[src/rtl/rtc_pkg.sv]
// Shared definitions for the real-time counter peripheral and its snapshot reader:
// register map, read-sequence states and small address helpers.
package rtc_pkg;

    typedef enum logic [2:0] {
        S_IDLE    = 3'd0,
        S_ARB     = 3'd1,
        S_RD_CTRL = 3'd2,
        S_RD_LO   = 3'd3,
        S_RD_MID  = 3'd4,
        S_RD_HI   = 3'd5,
        S_RD_CHK  = 3'd6,
        S_DONE    = 3'd7
    } rtc_state_e;

    localparam logic [23:0] RTC_CTRL_ADDR = 24'h002008;
    localparam logic [23:0] RTC_SEC0      = 24'h000001;
    localparam logic [23:0] RTC_SEC1      = 24'h000002;
    localparam logic [23:0] RTC_SEC2      = 24'h000003;
    localparam int          READ_PHASES   = 2;

    function automatic logic rtc_is_read(input rtc_state_e st);
        case (st)
            S_RD_CTRL, S_RD_LO, S_RD_MID, S_RD_HI, S_RD_CHK: rtc_is_read = 1'b1;
            default:                                         rtc_is_read = 1'b0;
        endcase
    endfunction

    // The check read revisits the low seconds byte.
    function automatic logic [23:0] rtc_read_offset(input rtc_state_e st);
        case (st)
            S_RD_LO, S_RD_CHK: rtc_read_offset = RTC_SEC0;
            S_RD_MID:          rtc_read_offset = RTC_SEC1;
            S_RD_HI:           rtc_read_offset = RTC_SEC2;
            default:           rtc_read_offset = 24'h000000;
        endcase
    endfunction

endpackage

[src/rtl/rtc_snapshot_reader.sv]
// Bus initiator that reads the RTC control and seconds bytes and returns a
// tear-free 24-bit seconds snapshot, re-reading when the low byte moves.
module rtc_snapshot_reader
    import rtc_pkg::*;
#(
    parameter logic [23:0] BASE_ADDR = RTC_CTRL_ADDR,
    parameter int unsigned MAX_RETRY = 3
) (
    input  logic        clk,
    input  logic        reset_n,
    input  logic        clk_ce,
    input  logic        snap_req,
    output logic        snap_valid,
    output logic        snap_error,
    output logic        snap_enabled,
    output logic [23:0] snap_time,
    output logic        bus_request,
    input  logic        bus_grant,
    output logic [23:0] bus_address_out,
    output logic        bus_read,
    input  logic [7:0]  bus_data_in
);

    localparam logic [1:0] RETRY_LIMIT = 2'(MAX_RETRY);
    localparam logic       PHASE_LAST  = 1'(READ_PHASES - 1);

    rtc_state_e  state_q, state_d;
    logic        phase_q, phase_d;
    logic [1:0]  retry_q, retry_d;
    logic [7:0]  lo_q, lo_d, mid_q, mid_d, hi_q, hi_d;
    logic        en_sh_q, en_sh_d;
    logic [23:0] snap_time_q, snap_time_d;
    logic        snap_en_q, snap_en_d;
    logic        snap_valid_q, snap_valid_d;
    logic        snap_error_q, snap_error_d;
    logic        bus_req_q, bus_req_d;
    logic        bus_rd_q, bus_rd_d;
    logic [23:0] bus_addr_q, bus_addr_d;

    // Next-state, shadow capture and registered-output decode.
    always_comb begin
        state_d      = state_q;
        phase_d      = phase_q;
        retry_d      = retry_q;
        lo_d         = lo_q;
        mid_d        = mid_q;
        hi_d         = hi_q;
        en_sh_d      = en_sh_q;
        snap_valid_d = 1'b0;
        snap_error_d = 1'b0;

        case (state_q)
            S_IDLE: begin
                if (snap_req) begin
                    state_d = S_ARB;
                    retry_d = 2'd0;
                end else begin
                    state_d = S_IDLE;
                end
            end
            S_ARB: begin
                if (bus_grant) begin
                    state_d = S_RD_CTRL;
                    phase_d = 1'b0;
                end else begin
                    state_d = S_ARB;
                end
            end
            S_RD_CTRL, S_RD_LO, S_RD_MID, S_RD_HI, S_RD_CHK: begin
                // Losing the bus discards the sequence; it restarts at control.
                if (!bus_grant) begin
                    state_d = S_ARB;
                    phase_d = 1'b0;
                end else if (phase_q != PHASE_LAST) begin
                    phase_d = phase_q + 1'b1;
                end else begin
                    phase_d = 1'b0;
                    case (state_q)
                        S_RD_CTRL: begin
                            en_sh_d = bus_data_in[0];
                            state_d = S_RD_LO;
                        end
                        S_RD_LO: begin
                            lo_d    = bus_data_in;
                            state_d = S_RD_MID;
                        end
                        S_RD_MID: begin
                            mid_d   = bus_data_in;
                            state_d = S_RD_HI;
                        end
                        S_RD_HI: begin
                            hi_d    = bus_data_in;
                            state_d = S_RD_CHK;
                        end
                        S_RD_CHK: begin
                            if (bus_data_in == lo_q) begin
                                state_d      = S_DONE;
                                snap_valid_d = 1'b1;
                            end else if (retry_q != RETRY_LIMIT) begin
                                retry_d = retry_q + 2'd1;
                                state_d = S_RD_LO;
                            end else begin
                                state_d      = S_DONE;
                                snap_valid_d = 1'b1;
                                snap_error_d = 1'b1;
                            end
                        end
                        default: state_d = S_IDLE;
                    endcase
                end
            end
            S_DONE:  state_d = S_IDLE;
            default: state_d = S_IDLE;
        endcase

        if (snap_valid_d) begin
            snap_time_d = {hi_q, mid_q, lo_q};
            snap_en_d   = en_sh_q;
        end else begin
            snap_time_d = snap_time_q;
            snap_en_d   = snap_en_q;
        end

        bus_req_d  = (state_d != S_IDLE) && (state_d != S_DONE);
        bus_rd_d   = rtc_is_read(state_d);
        bus_addr_d = bus_rd_d ? (BASE_ADDR + rtc_read_offset(state_d)) : 24'h000000;
    end

    // State and output registers; everything advances only on clock-enable.
    always_ff @(posedge clk or negedge reset_n) begin
        if (!reset_n) begin
            state_q      <= S_IDLE;
            phase_q      <= 1'b0;
            retry_q      <= 2'd0;
            lo_q         <= 8'h00;
            mid_q        <= 8'h00;
            hi_q         <= 8'h00;
            en_sh_q      <= 1'b0;
            snap_time_q  <= 24'h000000;
            snap_en_q    <= 1'b0;
            snap_valid_q <= 1'b0;
            snap_error_q <= 1'b0;
            bus_req_q    <= 1'b0;
            bus_rd_q     <= 1'b0;
            bus_addr_q   <= 24'h000000;
        end else if (clk_ce) begin
            state_q      <= state_d;
            phase_q      <= phase_d;
            retry_q      <= retry_d;
            lo_q         <= lo_d;
            mid_q        <= mid_d;
            hi_q         <= hi_d;
            en_sh_q      <= en_sh_d;
            snap_time_q  <= snap_time_d;
            snap_en_q    <= snap_en_d;
            snap_valid_q <= snap_valid_d;
            snap_error_q <= snap_error_d;
            bus_req_q    <= bus_req_d;
            bus_rd_q     <= bus_rd_d;
            bus_addr_q   <= bus_addr_d;
        end
    end

    assign snap_valid      = snap_valid_q;
    assign snap_error      = snap_error_q;
    assign snap_enabled    = snap_en_q;
    assign snap_time       = snap_time_q;
    assign bus_request     = bus_req_q;
    assign bus_read        = bus_rd_q;
    assign bus_address_out = bus_addr_q;

endmodule

[config.mk]
export PLATFORM = asap7
export DESIGN_NAME = rtc_snapshot_reader
export DESIGN_NICKNAME = d
export VERILOG_FILES = /design/src/rtl/rtc_pkg.sv /design/src/rtl/rtc_snapshot_reader.sv
export SDC_FILE = /design/constraint.sdc
export NUM_CORES = 1
export LEC_CHECK = 0
export BUFFER_PORTS_ARGS = -buffer_cell BUFx2_ASAP7_75t_R
export CAP_MARGIN = 20
export CORE_UTILIZATION = 30
export CORNER = BC
export CTS_BUF_LIST = BUFx4_ASAP7_75t_R BUFx8_ASAP7_75t_R BUFx16f_ASAP7_75t_R
export CTS_CLUSTER_SIZE = 40
export DETAILED_ROUTE_END_ITERATION = 10
export PLACE_DENSITY_LB_ADDON = 0.2
export SYNTH_ARGS = -nofsm -noshare
export SYNTH_HDL_FRONTEND = slang
export SYNTH_SLANG_ARGS = --single-unit
[constraint.sdc]
# times in ps, capacitances in fF
create_clock -name clk -period 320 [get_ports clk]
set_clock_uncertainty 10 [all_clocks]
set_input_delay 32 -clock clk [delete_from_list [all_inputs] [get_ports clk]]
set_output_delay 32 -clock clk [all_outputs]
set_load 3 [all_outputs]
# Yosys cells after proc, flatten, opt, wreduce, memory -nomap -nowiden
# Cells that the tools add are included.
[classes]
addsub = 3
n_reduce_logical = 15
n_mux = 33
eq_ne = 22
[op_table]
columns = ["cell", "count"]
rows = [
  ["adder 14 x 24 -> 24 bit (first input constant)", 1],
  ["2-to-1 mux 24 bit", 1],
  ["equality test 3 bit (second input constant)", 7],
  ["AND reduction 5 bit", 4],
  ["2-to-1 mux 1 bit", 16],
  ["inequality test 2 bit (second input constant)", 8],
  ["case mux 3 bit (5 select lines)", 1],
  ["2-to-1 mux 2 bit", 7],
  ["equality test 3 x 2 -> 1 bit (second input constant)", 4],
  ["2-to-1 mux 3 bit", 4],
  ["case mux 3 bit (4 select lines)", 1],
  ["OR reduction 5 bit", 2],
  ["equality test 8 bit", 1],
  ["AND reduction 8 bit", 1],
  ["case mux 2 bit (3 select lines)", 1],
  ["case mux 2 bit (2 select lines)", 1],
  ["nonzero test 2 bit", 2],
  ["equality test 3 x 1 -> 1 bit (second input constant)", 1],
  ["zero test 3 bit", 1],
  ["inequality test 3 bit (second input constant)", 1],
  ["AND reduction 3 bit", 1],
  ["nonzero test 3 bit", 1],
  ["adder 2 x 1 -> 2 bit (second input constant)", 1],
  ["case mux 1 bit (2 select lines)", 1],
  ["other kinds (4)", 4],
]
[totals]
register_bits = 84
elab_cells = 87
out_inout_bits = 53
inputBits = 13

# Depth between registers and ports, before layout
# Gate-level depths: netlist of the first run.
[logic_depth]
depth_word = 12
mapped_depth = 9
depth_no_buf = 6

# Least setup slack after synthesis of the first run
# No wires, ideal clock.
[synth_path]
kind = "register to register"
startpoint = "register state_q[2]"
endpoint = "register snap_time_q[3], in the netlist snap_time[3]"
path_buffers = 1
setup_ps = 15.1
stages_incl_launch_ff = 8
period_less_slack_ps = 251.9
required_time_ps = 294.9
t_arrival_ps = 226.8
setup_slack_ps = 68.1
path_cell_list = "DFFASRHQNx1 INVx1 OA211x2 OR3x1 AOI22x1 NOR2x2 BUFx6f AOI21x1"
[synth_between]
elab_chain_len = 6
word_cells_on_any_way = 11
classes_between = "5 x eq/ne; 4 x mux; 2 x reduce/logical"
[synth_lines]
columns = ["element", "line", "text"]
rows = [
  ["start: declaration", "rtc_snapshot_reader.sv:27", "rtc_state_e state_q, state_d;"],
  ["start signal: assignment", "rtc_snapshot_reader.sv:147", "state_q <= state_d;"],
  ["equality test 3 bit", "rtc_snapshot_reader.sv:52, rtc_snapshot_reader.sv:78", ""],
  ["2-to-1 mux 1 bit", "rtc_snapshot_reader.sv:78", "case (state_q)"],
  ["2-to-1 mux 1 bit", "rtc_snapshot_reader.sv:74", "end else if (phase_q != PHASE_LAST) begin"],
  ["2-to-1 mux 1 bit", "rtc_snapshot_reader.sv:71", "if (!bus_grant) begin"],
  ["2-to-1 mux 1 bit *", "rtc_snapshot_reader.sv:52", "case (state_q)"],
  ["AND reduction 2 bit (no source line) *", "--", ""],
  ["end signal: assignment", "rtc_snapshot_reader.sv:154", "snap_time_q <= snap_time_d;"],
  ["end: declaration", "rtc_snapshot_reader.sv:32", "logic [23:0] snap_time_q, snap_time_d;"],
]
# Every way passes the cells marked *; elsewhere a longest branch is shown, timed or not.
# A chain may end at the register's enable or synchronous reset.

# Worst setup path in the final report of the first run
[layout_path]
startpoint = "register state_q[1]"
endpoint = "register snap_time_q[4], in the netlist snap_time[4]"
# The elaborated chain is that of the path after synthesis.

==> results of run 1 <==
through the flow:
stage | utilization [%] | area [um^2] | setup WS [ps] | hold WS [ps] | total power [uW]
2_1_floorplan | - | 51.2 | 68.1 | 5.10 | 1050
3_3_place_gp | 34.9 | 54.3 | 40.2 | 26.7 | 1150
3_5_place_dp | 34.9 | 54.3 | 40.8 | 26.7 | 1150
4_1_cts | 36.5 | 56.8 | 38.0 | 0.226 | 1370
5_1_grt | 36.5 | 56.8 | 26.3 | 2.55 | 1410
6_report | 36.5 | 56.8 | 35.3 | 5.33 | 1360
Yosys cell counts (all sizes together):
library cell  instances
NOR2                  7
DFFASRHQN            62
AND4                  7
AO22                  2
TIEHI                 1
AOI22                 1
OAI22                 1
AND5                  2
OA21                 56
XOR2                  8
OAI21                 3
INV                  42
TIELO                 1
AO21                  7
NAND2                33
AOI21                25
AOI211                2
OA211                 4
BUF                  42
AND2                  2
OR3                   6
OR4                   7
AND3                  4
OR2                   1
AO32                  1
area by class of cell:
cell class	instances	area, um^2
fillers	797	98.8
flip-flops and latches	62	23.5
multi-input cells	179	18.8
repair buffers	64	4.81
tie cells	82	3.59
well taps	92	2.68
inverters	42	1.84
clock buffers	13	1.40
clock inverters	3	0.233
registers in the layout (all words and copies together), names as in the netlist:
signal           flops
mid_q                8
snap_valid           1
snap_enabled         1
bus_address_out      3
bus_request          1
snap_time           24
phase_q              1
snap_error           1
retry_q              2
en_sh_q              1
hi_q                 8
lo_q                 8
state_q              3
report_power, final:
part,switching (uW),internal [uW]
clock,110,108
sequential,117,473
combinational,265,285
total,491,866
how the worst max path moves through the flow:
stage | slack (ps) | endpoint | cells past startpoint
after CTS | 38 | snap_time[4] | 7
final | 35 | snap_time[4] | 7
after global placement | 40 | snap_time[5] | 7
after floorplan | 68 | snap_time[3] | 7
after global routing | 26 | snap_time[4] | 7
after detailed placement | 41 | snap_time[4] | 7
cell families (layout without fill, tap and decap cells):
| kind of cell | after synthesis | count (layout) | synth area share [%] |
|---|---|---|---|
| AOI/OAI and AO/OA | 102 | 102 | 23.2 |
| buffers and inverters | 84 | 122 | 11.1 |
| and+or+nand+nor | 69 | 69 | 13.5 |
| DFF | 62 | 62 | 49.3 |
| xor gates and xnor gates | 8 | 8 | 2.69 |
| other | 2 | 82 | 0.184 |
worst register-to-register path: stages, from the launching register on:
cell and delay, ps:
DFFASRHQNx1 64, INVx1 33, AND4x1 20, OR4x1 33
OR4x1 37, BUFx3 33, OA21x2 33, AOI21x1 9
repair_timing:
action | CTS | global route
endpoints found under the hold margin | 35 | 1
resized for setup | 0 | 0
hold buffers | 12 | 1
setup buffers | 0 | 0
per-layer routing:
metal  up-vias  track usage [%]  wire (um)
M1        1200                -          -
M2        1799             13.5        398
M3         172             9.82        412
M4          43             2.09         84
M5           0             2.77         42
M6           0                0          0
M7           -                0          0
==> impl_metrics.toml, run 1 <==
[layout]
mostFrequentLayoutCells = "DFFASRHQNx1, TIEHIx1, BUFx2"
area_delta_synth_final_pct = 19.2
diodes = 0
drive_gt1_share_pct = 34.2
fin_nets = 453
stdcell_count = 537

[worst_setup_path]
crit_fanout = 26
r2r_start = "state_q[1]"
path_buf_inv = 2
worstPathArrival_ps = 307
rrSetupSlack_ps = 35
cp-start-kind = "flip-flop"
r2r_cells = 7
startpoint = "state_q[1]"
worstPathCellList = "INVx1 > AND4x1 > OR4x1 > OR4x1 > BUFx3 > OA21x2 > AOI21x1"
cpMostUsedCell = "OR4x1"
crit_required_ps = 342
reg2reg_to = "snap_time[4]"
critical_path.slowest_cell = "DFFASRHQNx1"
max_stage_delay_ps = 64
cp_top_family = "simple AND/OR/NAND/NOR gates"
end_kind = "flip-flop"
path_class = "flip-flop to flip-flop"

[synth]
yosysTopAreaCell = "DFFASRHQNx1"
netlist_instances = 327
synthesis.area_um2 = 47.7
yosysUniqueCellTypes = 30
postSynthAreaPerCell_um2 = 0.146
yosysWarnings = 1
ys_ff_latch = 62
yosysSeqAreaShare_pct = 49.3
synth_top_area_share_pct = 49.3
synthTopCellsByArea = "DFFASRHQNx1, OA21x2, AOI21x1"

[die]
die_area_um2 = 213
start_util_pct = 30.6
die_w_um = 14.6
rows = 46
core_area_um2 = 156
ios = 66
fp.dieH_um = 14.6

[global_route]
grt_pass1_vias = 2990
grt_pass1_wl_um = 1510
grt_max_degree = 55
grt_util_all_layers_pct = 5.68
grt.overflow.total = 0

[timing]
slew-limit-headroom_pct = 52.7
period_needed_ps = 285
worst_pin_slew_ps = 151
slew_viol_final = 0
min_period_over_period_pct = 89.0
setup_violations = 0
fmax_ghz = 3.51
setup-tns-final_ps = 0
grt_setup_unrepaired = "false"
hold_viol_final = 0

[routing]
drtIter0Drc = 72
wirelength_um = 938
drt-pass1-iter-count = 3
vias = 3214
drc = 0
antenna_left = 0
routed_via_density = 5.99
wl_per_cell_um = 1.75

[clocking]
clock_path_buffers = 2
cts_made_buffers = 9
clock_latency_ps = 46
h-tree-depth = 3
cts.reportedPaths.clkPinSlew_ps = 17
cts-root-buf = "BUFx4"
tritoncts = "done"
clock-sinks = 62

[placement]
port_buffers = 45
dp_cells = 508
dp_hpwl_um = 656
gp_congestion = 0.537

[min_path]
holdPathStages = 3
hold-path-endpoint = "mid_q[5]"
hp-class = "input port to flip-flop"
min_from = "bus_data_in[5]"

[pwr]
p_leak_uw = 0.0295
power-per-cell-area_nw_per_um2 = 23900
ir_drop_mv = 3.34

[outcome]
status = "finished clean"

[run]
drv_cap = 0
No activity file was read; power rests on OpenSTA's default activity.
==> run 2, diff against run 1 <==
ABC_AREA = 1   (was default)
==> run 2 against run 1 <==
- first-iteration DRC count increased by 35%
- core utilization decreased by 1.2 points
- sequential share of layout area decreased by 5.4 points
- worst setup slack improved by 7.3 ps
- synthesized area increased by 19%
- cell count increased by 15%
- total power decreased by 25%
- combinational power decreased by 9.8%
- critical path depth increased by 3
- register-to-register slack improved by 7 ps
==> impl_metrics.toml, run 2 <==
[worst_setup_path]
critical_path.slowest_cell = "DFFASRHQNx1"
reg2reg_to = "snap_time[20]"
worstPathCellList = "INVx4 > NAND2x2 > NOR2x2 > NOR3x2 > OR3x2 > INVx2 > NAND3x2 > BUFx6f > OAI21x1 > NAND2x2"
crit_fanout = 12
max_stage_delay_ps = 64
worstPathArrival_ps = 301
path_class = "flip-flop to flip-flop"
crit_required_ps = 344
rrSetupSlack_ps = 43
cp-start-kind = "flip-flop"
cpMostUsedCell = "NAND2x2"
r2r_start = "state_q[1]"
end_kind = "flip-flop"
r2r_cells = 10

[synth]
yosysWarnings = 1
synthTopCellsByCount = "INVx1, DFFASRHQNx1, NOR2x1, AO21x1, OAI21x1"
synth_top_area_share_pct = 41.3
netlist_instances = 408
synthSimpleGateAreaFrac_pct = 26.3
synthesis.area_um2 = 56.9
ys_ff_latch = 62
synth_xor_xnor_area_share_pct = 4.79
async_reset_ff_share_pct = 100
synth.most_common_cell = "INVx1"
synth_ff_type = "DFFASRHQNx1"
synth_compound_area_share_pct = 14.7
synth_comb_area_leader = "simple AND/OR/NAND/NOR gates"
synthTopCellsByArea = "DFFASRHQNx1, NAND3x1, OAI21x1"
yosysTopAreaCell = "DFFASRHQNx1"
postSynthAreaPerCell_um2 = 0.139
yosysUniqueCellTypes = 37
synthAdderAreaFrac_pct = 0
yosysSeqAreaShare_pct = 41.3

[layout]
fin_util_pct = 35.3
area_delta_synth_final_pct = 15.0
largest_register_ffs = 24
mostFrequentLayoutCells = "INVx1, DFFASRHQNx1, TIEHIx1"
stdcell_count = 618
seq_area_um2 = 23.5
fin_nets = 526
fillerInstances = 924
multi_input_area_um2 = 26.1
final_common_cell = "INVx1"
drive_gt1_share_pct = 23.9
diodes = 0

[min_path]
min_from = "clk_ce"
hold-path-endpoint = "snap_valid"
holdPathStages = 3
hp-class = "input port to flip-flop"

[timing]
slew-limit-headroom_pct = 29.4
fmax_ghz = 3.61
hold_slack_ps = 2.35
hold_viol_final = 0
period_needed_ps = 277
setup-tns-final_ps = 0
slew_viol_final = 0
worst_pin_slew_ps = 226
min_period_over_period_pct = 86.7
setup_violations = 0
grt_setup_unrepaired = "false"

[clocking]
cts-root-buf = "BUFx4"
cts.reportedPaths.clkPinSlew_ps = 18
clock_latency_ps = 48
h-tree-depth = 3
clock_path_buffers = 2
cts_made_buffers = 9
tritoncts = "done"
cts_resized = 0
clock-sinks = 62

[global_route]
grtUsagem2_pct = 12.0
m4_usage_pct = 1.72
grt_max_degree = 63
grt.overflow.total = 0
grt_pass1_vias = 3354
busiest_layer = "M2"
grt_util_all_layers_pct = 5.54
m3_usage_pct = 11.1
grt_pass1_wl_um = 1700

[run]
drv_cap = 0

[routing]
wirelength_um = 1070
wl_per_cell_um = 1.72
vias = 3541
drc = 0
drtIter0Drc = 97
routed_via_density = 5.73
antenna_left = 0
drt-pass1-iter-count = 3

[placement]
dp_hpwl_um = 789
port_buffers = 45
gp_congestion = 0.533
dp_cells = 601

[die]
core_area_um2 = 185
die_w_um = 15.8
die_area_um2 = 249
start_util_pct = 30.7
fp.dieH_um = 15.8
ios = 66
rows = 50

[pwr]
power-per-cell-area_nw_per_um2 = 15600
ir_drop_mv = 3.29
p_leak_uw = 0.0307
power_uw = 1020

[outcome]
status = "finished clean"
-- run 2: cell count changes after synthesis, sizes merged, moves of 5 or more --
cell / previous run / this run
AOI21: 25 / 6
XNOR2: 0 / 8
AO21: 7 / 32
OAI21: 3 / 32
OR3: 6 / 1
AND4: 7 / 0
NOR2: 7 / 42
NAND2: 33 / 43
NAND3: 0 / 26
OA21: 56 / 2
INV: 42 / 82
-- run 2: how the worst max path moves through the flow --
stage | start | to | slack [ps] | cells after the start
4_1_cts | state_q[1] | snap_time[20] | 46 | 10
3_5_place_dp | state_q[1] | snap_time[20] | 50 | 10
3_3_place_gp | state_q[1] | snap_time[20] | 53 | 10
6_report | state_q[1] | snap_time[20] | 43 | 10
5_1_grt | state_q[1] | snap_time[21] | 36 | 10
2_1_floorplan | state_q[1] | snap_time[14] | 66 | 11
-- run 2: report_power, final --
part | internal, uW | switching, uW | total [uW]
registers | 280 | 41.0 | 321
logic | 187 | 309 | 496
clock network | 80.4 | 126 | 206
-- run 2: layout make-up --
class / instances / area share, %
multi-input cells: 223 / 39.9
tie cells: 82 / 5.48
flip-flops and latches: 62 / 35.9
well taps: 100 / 4.46
repair buffers: 53 / 6.24
inverters: 82 / 5.71
clock inverters: 7 / 0.914
clock buffers: 9 / 1.40
-- run 2: through the flow --
step	cell area, um^2	setup WS (ps)
2_1_floorplan	60.4	66.4
3_3_place_gp	63.8	52.8
3_5_place_dp	63.8	49.6
4_1_cts	65.4	46.4
5_1_grt	65.4	36.2
6_report	65.4	42.7
-- run 2: critical path: cells and delay by family (launching register included) --
kind / cells / cell delay (ps)
AO/OA/AOI/OAI: 1 / 12
flip-flops: 1 / 64
AND/OR/NAND/NOR: 6 / 110
buffers and inverters: 3 / 54
-- run 2: timing repair --
action	4_1_cts	5_1_grt
setup buffers	0	0
hold buffers	1	0
hold endpoints to repair	3	0
-- run 2: kinds of logic (layout without fill, tap and decap cells) --
group	after synthesis	count (layout)
XOR/XNOR	17	17
AND/OR/NAND/NOR	127	127
AO/OA/AOI/OAI	79	79
other	2	82
flip-flops	62	62
buffers and inverters	121	151
-- run 2: per-layer routing --
layer  vias to the layer above  wire length (um)
M4                          52                66
M3                         145               531
M5                           0                46
M2                        1982               421
M6                           0                 0
M7                           -                 0
M1                        1362                 -
==> run 3, diff against run 2 <==
CORE_ASPECT_RATIO = 1.5   (was default)
CTS_BUF_LIST = default   (was BUFx4_ASAP7_75t_R BUFx8_ASAP7_75t_R BUFx16f_ASAP7_75t_R)
HOLD_SLACK_MARGIN = 10.0   (was default)
==> run 3 against run 2 <==
- register-to-register slack got worse by 14 ps
- maximum frequency is 4.7% lower
- sequential cell count unchanged
- critical endpoint is now snap_time[5]
==> impl_metrics.toml, run 3 (synthesized netlist as in run 2, its figures left out) <==
[placement]
port_buffers = 45
dp_cells = 624
dp_hpwl_um = 833
gp_congestion = 0.535

[timing]
setup_violations = 0
setup-tns-final_ps = 0
period_needed_ps = 291
fmax_ghz = 3.44
grt_setup_unrepaired = "false"
slew-limit-headroom_pct = 56.0
worst_pin_slew_ps = 141
min_period_over_period_pct = 90.9
slew_viol_final = 0
hold_viol_final = 0

[routing]
highest_layer = "M5"
dr_wl_m4_um = 66
drt-pass1-iter-count = 3
routed_via_density = 5.37
vias = 3470
wl_per_cell_um = 1.69
drc = 0
wl_m3_um = 592
antenna_left = 0
drtIter0Drc = 31
wl_m2_um = 391
wirelength_um = 1090

[clocking]
clock-sinks = 62
h-tree-depth = 3
cts.reportedPaths.clkPinSlew_ps = 16
cts_resized = 0
cts_setup_buffers = 0
clock_path_buffers = 2
tritoncts = "done"
clock_latency_ps = 47
cts_made_buffers = 9
cts-root-buf = "BUFx4"

[worst_setup_path]
cpMostUsedCell = "NAND2x2"
worst-path-stages = 9
cp_top_family = "simple AND/OR/NAND/NOR gates"
critical_path.slowest_cell = "DFFASRHQNx1"
path_class = "flip-flop to flip-flop"
path_buf_inv = 2
max_stage_delay_ps = 64
crit_required_ps = 343
startpoint = "state_q[1]"
rrSetupSlack_ps = 29
cp-start-kind = "flip-flop"
r2r_cells = 9
end_kind = "flip-flop"
r2r_start = "state_q[1]"
crit_fanout = 27
worstPathCellList = "INVx4 > NAND2x2 > NOR2x2 > NOR3x2 > OR3x2 > INVx2 > NAND3x2 > OAI21x1 > NAND2x2"
worstPathArrival_ps = 314
endpoint = "snap_time[5]"
reg2reg_to = "snap_time[5]"

[layout]
area_delta_synth_final_pct = 17.4
diodes = 0
largest_register_ffs = 24
fin_nets = 530
stdcell_count = 646
mostFrequentLayoutCells = "INVx1, DFFASRHQNx1, TIEHIx1"
drive_gt1_share_pct = 24.5
final_common_cell = "INVx1"

[global_route]
grt.overflow.total = 0
grt_max_degree = 52
grt_util_all_layers_pct = 5.52
grt_pass1_vias = 3473
grt_pass1_wl_um = 1750

[pwr]
p_leak_uw = 0.0310
power-per-cell-area_nw_per_um2 = 16000
ir_drop_mv = 3.37

[die]
core_area_um2 = 187
die_w_um = 13.2
ios = 66
die_area_um2 = 250
fp.dieH_um = 18.9
start_util_pct = 30.4
rows = 62

[outcome]
status = "finished clean"

[run]
drv_cap = 0

[min_path]
hp-class = "input port to asynchronous set/reset pin"
[run 3: changes by cell type in the layout (fill, tap and decap cells not counted)]
cell	previous run	this run
BUFx12	0	1
BUFx8	0	3
INVx2	3	2
INVx5	2	0
BUFx2	46	52
INVx3	1	2
BUFx3	5	4
INVx4	4	1
[run 3: worst register-to-register path, delay by kind of cell, from the launching register on]
family / cells / stage delay, ps
buf+inv: 2 / 29
flops: 1 / 64
compound gates: 1 / 41
simple gates: 6 / 135
[run 3: how the worst min path moves through the flow]
stage / to / slack (ps) / cells after the start
detailed placement: snap_time[19] / 26 / 1
global placement: snap_time[19] / 26 / 1
floorplan: bus_address_out[0] / 5 / 0
finish: snap_time[20] / 5 / 4
global route: snap_time[20] / 12 / 4
CTS: state_q[1] / 12 / 3
[run 3: per-layer routing]
metal / global-route usage [%] / vias to the layer above
M1: - / 1370
M2: 10.6 / 1918
M3: 12.2 / 136
M4: 1.82 / 46
M5: 2.12 / 0
M6: 0 / 0
M7: 0 / -
[run 3: report_power, final]
group          total (uW)  switching (uW)  internal (uW)
registers             322            42.2            280
clock network         247             110            137
logic                 499             311            187
[run 3: per-stage QoR]
stage | total power (uW) | setup WS (ps) | instance area, um^2 | util [%] | hold WS (ps)
floorplan | 785 | 66.4 | 60.4 | - | 5.10
global placement | 825 | 43.9 | 64.4 | 34.4 | 26.2
detailed placement | 829 | 39.7 | 64.4 | 34.4 | 26.1
CTS | 1080 | 36.9 | 66.8 | 35.7 | 11.7
global route | 1110 | 20.5 | 66.8 | 35.7 | 12.2
finish | 1070 | 29.1 | 66.8 | 35.7 | 5.19
[run 3: timing repair]
action                                  4_1_cts  5_1_grt
endpoints found under the hold margin        16        0
hold buffers                                  6        0
endpoints found under the setup margin        0        0
[run 3: final cells by class]
type / instances / area, um^2
inverter: 82 / 3.73
clock inverter: 2 / 0.146
multi-input combinational: 223 / 26.1
timing repair buffer: 57 / 4.36
sequential: 62 / 23.5
fill: 975 / 120
clock buffer: 14 / 1.75
tie: 82 / 3.59
tap: 124 / 3.62
